$ cat config.mk
export PLATFORM = asap7
export DESIGN_NAME = alu_status_stage_flat
export DESIGN_NICKNAME = d
export VERILOG_FILES = /design/src/rtl/alu_pkg.sv /design/src/rtl/alu_status_stage_if.sv /design/src/rtl/alu_core.sv /design/src/rtl/alu_status_stage.sv /design/src/flat_wrapper.sv
export SDC_FILE = /design/constraint.sdc
export NUM_CORES = 1
export LEC_CHECK = 0
export ABC_AREA = 1
export BUFFER_PORTS_ARGS = -buffer_cell BUFx4_ASAP7_75t_R
export CORE_UTILIZATION = 41
export CORNER = BC
export CTS_CLUSTER_SIZE = 12
export DETAILED_ROUTE_END_ITERATION = 10
export GPL_ROUTABILITY_DRIVEN = 0
export GPL_TIMING_DRIVEN = 0
export PLACE_DENSITY = 0.69
export SYNTH_ARGS = -nofsm -noshare
export SYNTH_HDL_FRONTEND = slang
export SYNTH_SLANG_ARGS = --single-unit
$ cat constraint.sdc
# times in ps, capacitances in fF
create_clock -name clk -period 265 [get_ports clk]
set_input_delay 26.5 -clock clk [delete_from_list [all_inputs] [get_ports clk]]
set_output_delay 26.5 -clock clk [all_outputs]
set_load 5 [all_outputs]
$ cat src/rtl/alu_pkg.sv
// Shared types and constants for the ALU execute stage and its combinational core.
package alu_pkg;

  typedef enum logic [1:0] {
    ALU_ADD = 2'b00,
    ALU_SUB = 2'b01,
    ALU_AND = 2'b10,
    ALU_MVN = 2'b11
  } aluop_t;

  typedef enum logic {
    EMPTY = 1'b0,
    FULL  = 1'b1
  } stage_state_t;

  // Bit positions inside the {Z,N,V} status word
  localparam int ST_Z = 2;
  localparam int ST_N = 1;
  localparam int ST_V = 0;

endpackage

$ cat src/rtl/alu_status_stage_if.sv
// Operand-side and result-side valid/ready bundle of the ALU execute stage.
interface alu_status_stage_if #(
  parameter int WIDTH = 16
);
  import alu_pkg::*;

  logic             in_valid;
  logic             in_ready;
  logic [WIDTH-1:0] ain;
  logic [WIDTH-1:0] bin;
  aluop_t           aluop;
  logic             loads;
  logic             out_valid;
  logic             out_ready;
  logic [WIDTH-1:0] c;
  logic [2:0]       status;

  // master: producer of operands and consumer of results
  modport master (
    output in_valid, ain, bin, aluop, loads, out_ready,
    input  in_ready, out_valid, c, status
  );

  // slave: the execute stage itself
  modport slave (
    input  in_valid, ain, bin, aluop, loads, out_ready,
    output in_ready, out_valid, c, status
  );

endinterface

$ cat src/rtl/alu_core.sv
// Combinational ALU: ADD/SUB/AND/MVN with zero, negative and signed-overflow flags.
module alu_core
  import alu_pkg::*;
#(
  parameter int WIDTH = 16
) (
  input  logic [WIDTH-1:0] ain,
  input  logic [WIDTH-1:0] bin,
  input  aluop_t           aluop,
  output logic [WIDTH-1:0] r,
  output logic             z,
  output logic             n,
  output logic             v
);

  localparam int MSB = WIDTH - 1;

  always_comb begin
    r = '0;
    v = 1'b0;
    case (aluop)
      ALU_ADD: begin
        r = ain + bin;
        v = (ain[MSB] == bin[MSB]) & (r[MSB] != ain[MSB]);
      end
      ALU_SUB: begin
        r = ain - bin;
        v = (ain[MSB] != bin[MSB]) & (r[MSB] != ain[MSB]);
      end
      ALU_AND: r = ain & bin;
      ALU_MVN: r = ~bin;
      default: r = 'x;
    endcase
    z = (r == '0);
    n = r[MSB];
  end

endmodule

$ cat src/rtl/alu_status_stage.sv
// Registered execute stage: one-entry result buffer with valid/ready on both sides
// and an optionally updated {Z,N,V} status register.
module alu_status_stage
  import alu_pkg::*;
#(
  parameter int WIDTH = 16
) (
  input  logic              clk,
  input  logic              reset_n,
  alu_status_stage_if.slave bus
);

  stage_state_t     state_reg;
  logic             out_valid_reg;
  logic [WIDTH-1:0] c_reg;
  logic [2:0]       status_reg;

  logic [WIDTH-1:0] r;
  logic             z;
  logic             n;
  logic             v;
  logic [2:0]       flags_next;
  logic             accept;
  logic             take;

  alu_core #(.WIDTH(WIDTH)) u_core (
    .ain   (bus.ain),
    .bin   (bus.bin),
    .aluop (bus.aluop),
    .r     (r),
    .z     (z),
    .n     (n),
    .v     (v)
  );

  always_comb begin
    flags_next       = '0;
    flags_next[ST_Z] = z;
    flags_next[ST_N] = n;
    flags_next[ST_V] = v;
  end

  // Ready passes straight through from the consumer so a draining sink sees no bubble
  assign bus.in_ready  = ~out_valid_reg | bus.out_ready;
  assign accept        = bus.in_valid & bus.in_ready;
  assign take          = out_valid_reg & bus.out_ready;
  assign bus.out_valid = out_valid_reg;
  assign bus.c         = c_reg;
  assign bus.status    = status_reg;

  always_ff @(posedge clk or negedge reset_n) begin
    if (!reset_n) begin
      state_reg     <= EMPTY;
      out_valid_reg <= 1'b0;
      c_reg         <= '0;
      status_reg    <= '0;
    end else begin
      if (accept) begin
        c_reg <= r;
        if (bus.loads) status_reg <= flags_next;
      end
      case (state_reg)
        EMPTY: begin
          if (accept) begin
            state_reg     <= FULL;
            out_valid_reg <= 1'b1;
          end
        end
        FULL: begin
          // c is left untouched on drain; only the valid flag drops
          if (take && !accept) begin
            state_reg     <= EMPTY;
            out_valid_reg <= 1'b0;
          end
        end
        default: begin
          state_reg     <= EMPTY;
          out_valid_reg <= 1'b0;
        end
      endcase
    end
  end

endmodule

$ cat src/flat_wrapper.sv
// flat-port wrapper written by rule: the top's interface ports become plain ports
module alu_status_stage_flat import alu_pkg::*;
#(
  parameter int WIDTH = 16
)
  (clk, reset_n, bus_in_valid, bus_ain, bus_bin, bus_aluop, bus_loads, bus_out_ready, bus_in_ready, bus_out_valid, bus_c, bus_status);
  alu_status_stage_if #(.WIDTH(WIDTH)) bus_i ();
  input  logic clk;
  input  logic reset_n;
  input wire logic [$bits(bus_i.in_valid)-1:0] bus_in_valid;
  input wire logic [$bits(bus_i.ain)-1:0] bus_ain;
  input wire logic [$bits(bus_i.bin)-1:0] bus_bin;
  input wire logic [$bits(bus_i.aluop)-1:0] bus_aluop;
  input wire logic [$bits(bus_i.loads)-1:0] bus_loads;
  input wire logic [$bits(bus_i.out_ready)-1:0] bus_out_ready;
  output wire logic [$bits(bus_i.in_ready)-1:0] bus_in_ready;
  output wire logic [$bits(bus_i.out_valid)-1:0] bus_out_valid;
  output wire logic [$bits(bus_i.c)-1:0] bus_c;
  output wire logic [$bits(bus_i.status)-1:0] bus_status;
  assign bus_i.in_valid = bus_in_valid;
  assign bus_i.ain = bus_ain;
  assign bus_i.bin = bus_bin;
  assign bus_i.aluop = bus_aluop;
  assign bus_i.loads = bus_loads;
  assign bus_i.out_ready = bus_out_ready;
  assign bus_in_ready = bus_i.in_ready;
  assign bus_out_valid = bus_i.out_valid;
  assign bus_c = bus_i.c;
  assign bus_status = bus_i.status;
  alu_status_stage #(.WIDTH(WIDTH)) u_core (.clk(clk), .reset_n(reset_n), .bus(bus_i));
endmodule
==> metrics.cfg <==
[status]
outcome=completed

[synthesis]
yosysWarnings=1
syn_avg_cell_area_um2=0.108
synth_area_um2=52.3
yosys.area.top_type_share=0.152
synth_top_area_cell=DFFASRHQNx1
synthCells=483
ys_types=35
yosys_register_bits=21
ys_top_cells_by_area=DFFASRHQNx1, OAI21x1, NOR2x1
seq_area_frac_synth=0.152

[worst_setup_path]
crit_path_end_kind=flip-flop
crit_required_ps=300
timing.rr.start=u_core.bus.out_valid$_DFFE_PN0P_
critPathLaunch=bus_ain[0]
critPathMaxFanout=4
cp-start-kind=input pin
crit_type=in2reg
arrival_ps=266

[cts]
clkSlewWorstSetupHoldPaths_ps=16
cts_tree=done
numCtsBuffers=3
cts_buffer_depth=2
postCtsSetupRepairBufs=0
clock_latency_ps=39
cts.sinks=21
root_buffer=BUFx4
h-tree-depth=1

[sta]
setup_viol=0
finalSetupTns_ps=0
fin_crit_ps=230
fin_skew_ps=2.39
slew_violations=0
fmax_mhz=4340
hold_viol_final=0
rsz0062_at_grt=false
worstMarginPinSlew_ps=61.5
max_slew_margin=0.808
layout_worst_path_cycle_share=0.870

[route]
routedWlPerCell_um=1.65
drt_iter0_markers=31
drc=0
via_count=4053
drt_wl_total_mm=1.07
via_per_inst=6.26
dr.pass1.iters=3
detail-route-antenna-nets=0

[layout]
fillers=708
post-route-util=0.499
final_nets=607
drive_gt1_frac=0.317
syn2layout_area_growth_pct=18.5
instances_no_fill=647
diodes=0
finalInstanceArea_um2=62.0
largest_reg_flops=16

[floorplan]
core_um2=124
die-area_um2=177
ios=60
rows=41
start_util=0.421
die_width_um=13.3
die_h_um=13.3

[global_routing]
grt_pass1_vias=3983
grt_max_degree=22
grt_use_total=0.0757
grt_pass1_wl_mm=1.78
grt-ovfl-total=0

[placement]
placedCellCount=642
place_hpwl_um=942
place_area_um2=61.4
portBuffers=57

[run]
cap_viol_max_count=0

[pwr]
power_density_mw_per_mm2=13000
total_power_uw=806
peakVddDrop_v=0.00786
leakagePower_uw=0.0363

[worst_hold_path]
min_path_type=in2async

## layout by cell type (no fill, tap or decap), drive strengths merged, types with 8 or more instances in the layout
| cell type | instances |
|---|---|
| NAND3 | 11 |
| INV | 94 |
| XNOR2 | 14 |
| OA21 | 8 |
| AO21 | 32 |
| NOR2 | 64 |
| XOR2 | 12 |
| OAI21 | 50 |
| OA22 | 8 |
| BUF | 70 |
| DFFASRHQN | 21 |
| AND2 | 40 |
| AOI21 | 38 |
| TIEHI | 21 |
| NAND2 | 54 |
## layer usage
| metal | track usage | wire length [um] |
|---|---|---|
| M6 | 0 | 0 |
| M4 | 0.0121 | 78 |
| M5 | 0.0188 | 35 |
| M2 | 0.178 | 426 |
| M3 | 0.158 | 524 |
| M7 | 0 | 0 |
## final cells by class
cell class / count / area (um2) / area share
tie: 21 / 0.919 / 0.0148
tap: 82 / 2.39 / 0.0386
multi-input combinational: 359 / 39.4 / 0.636
sequential: 21 / 7.96 / 0.128
buffer: 8 / 0.671 / 0.0108
clock buffer: 4 / 0.539 / 0.00870
inverter: 94 / 4.21 / 0.0680
timing repair buffer: 58 / 5.89 / 0.0950
## report_power, final
part           switching [uW]  internal (uW)
Sequential               16.5            157
Combinational             315            230
Clock                    36.1           52.5
Total                     367            439
## per-stage QoR
stage | hold slack [ps] | worst slack, ps
global placement | 35.3 | -5.31
CTS | 3.29 | 33.7
floorplan | 9.60 | 31.1
detailed placement | 35.4 | -7.28
global route | 2.82 | 23.9
finish | 3.07 | 34.5
## worst max-delay path: stages
cell and delay (ps):
BUFx4 17, INVx1 7, NAND2x1 12, INVx1 11, FAx1 34, MAJx2 25, AOI21x1 11, OAI21x1 21
AOI21x1 16, AND2x2 20, OAI21x1 10, NOR2x1 13, NAND2x1 13, NOR2x1 10, NAND2x1 10, OAI21x1 8
## Yosys cell counts, drive strengths merged
cell / count
INV: 94
NOR2: 64
NAND2: 54
OAI21: 50
AND2: 40
AOI21: 38
AO21: 32
DFFASRHQN: 21
XNOR2: 14
XOR2: 12
NAND3: 11
BUF: 8
OA21: 8
OA22: 8
MAJ: 5
AND3: 4
AOI22: 4
OAI22: 3
OR2: 3
FA: 2
NOR3: 2
AO22: 1
AO32: 1
AOI211: 1
OA211: 1
OR4: 1
TIEHI: 1
## final timing paths
path	end	slack, ps	cells past startpoint
min in group clk	u_core.bus.status[2]$_DFFE_PN0P_	8	3
min reg2reg	u_core.bus.c[1]$_DFFE_PN0P_	40	1
max reg2reg	u_core.bus.status[2]$_DFFE_PN0P_	55	13
max	u_core.bus.status[2]$_DFFE_PN0P_	35	16
min	u_core.bus.c[13]$_DFFE_PN0P_	3	2
max in group asynchronous	u_core.bus.status[1]$_DFFE_PN0P_	251	2
## what timing repair did
action / 4_1_cts / 5_1_grt
hold buffers: 1 / 0
resized for setup: 0 / 0
hold endpoints to repair: 21 / 0
## kinds of logic (layout without fill, tap and decap cells)
logic type	Yosys count	count (layout)	synth area share
other	1	21	0.000836
xor gates and xnor gates	26	26	0.0800
and+or+nand+nor	179	179	0.336
AOI/OAI and AO/OA	147	147	0.318
DFF	21	21	0.152
adders and majority gates	7	7	0.0204
buffers and inverters	102	164	0.0934
Note: power is estimated with default switching activity, not from simulation.
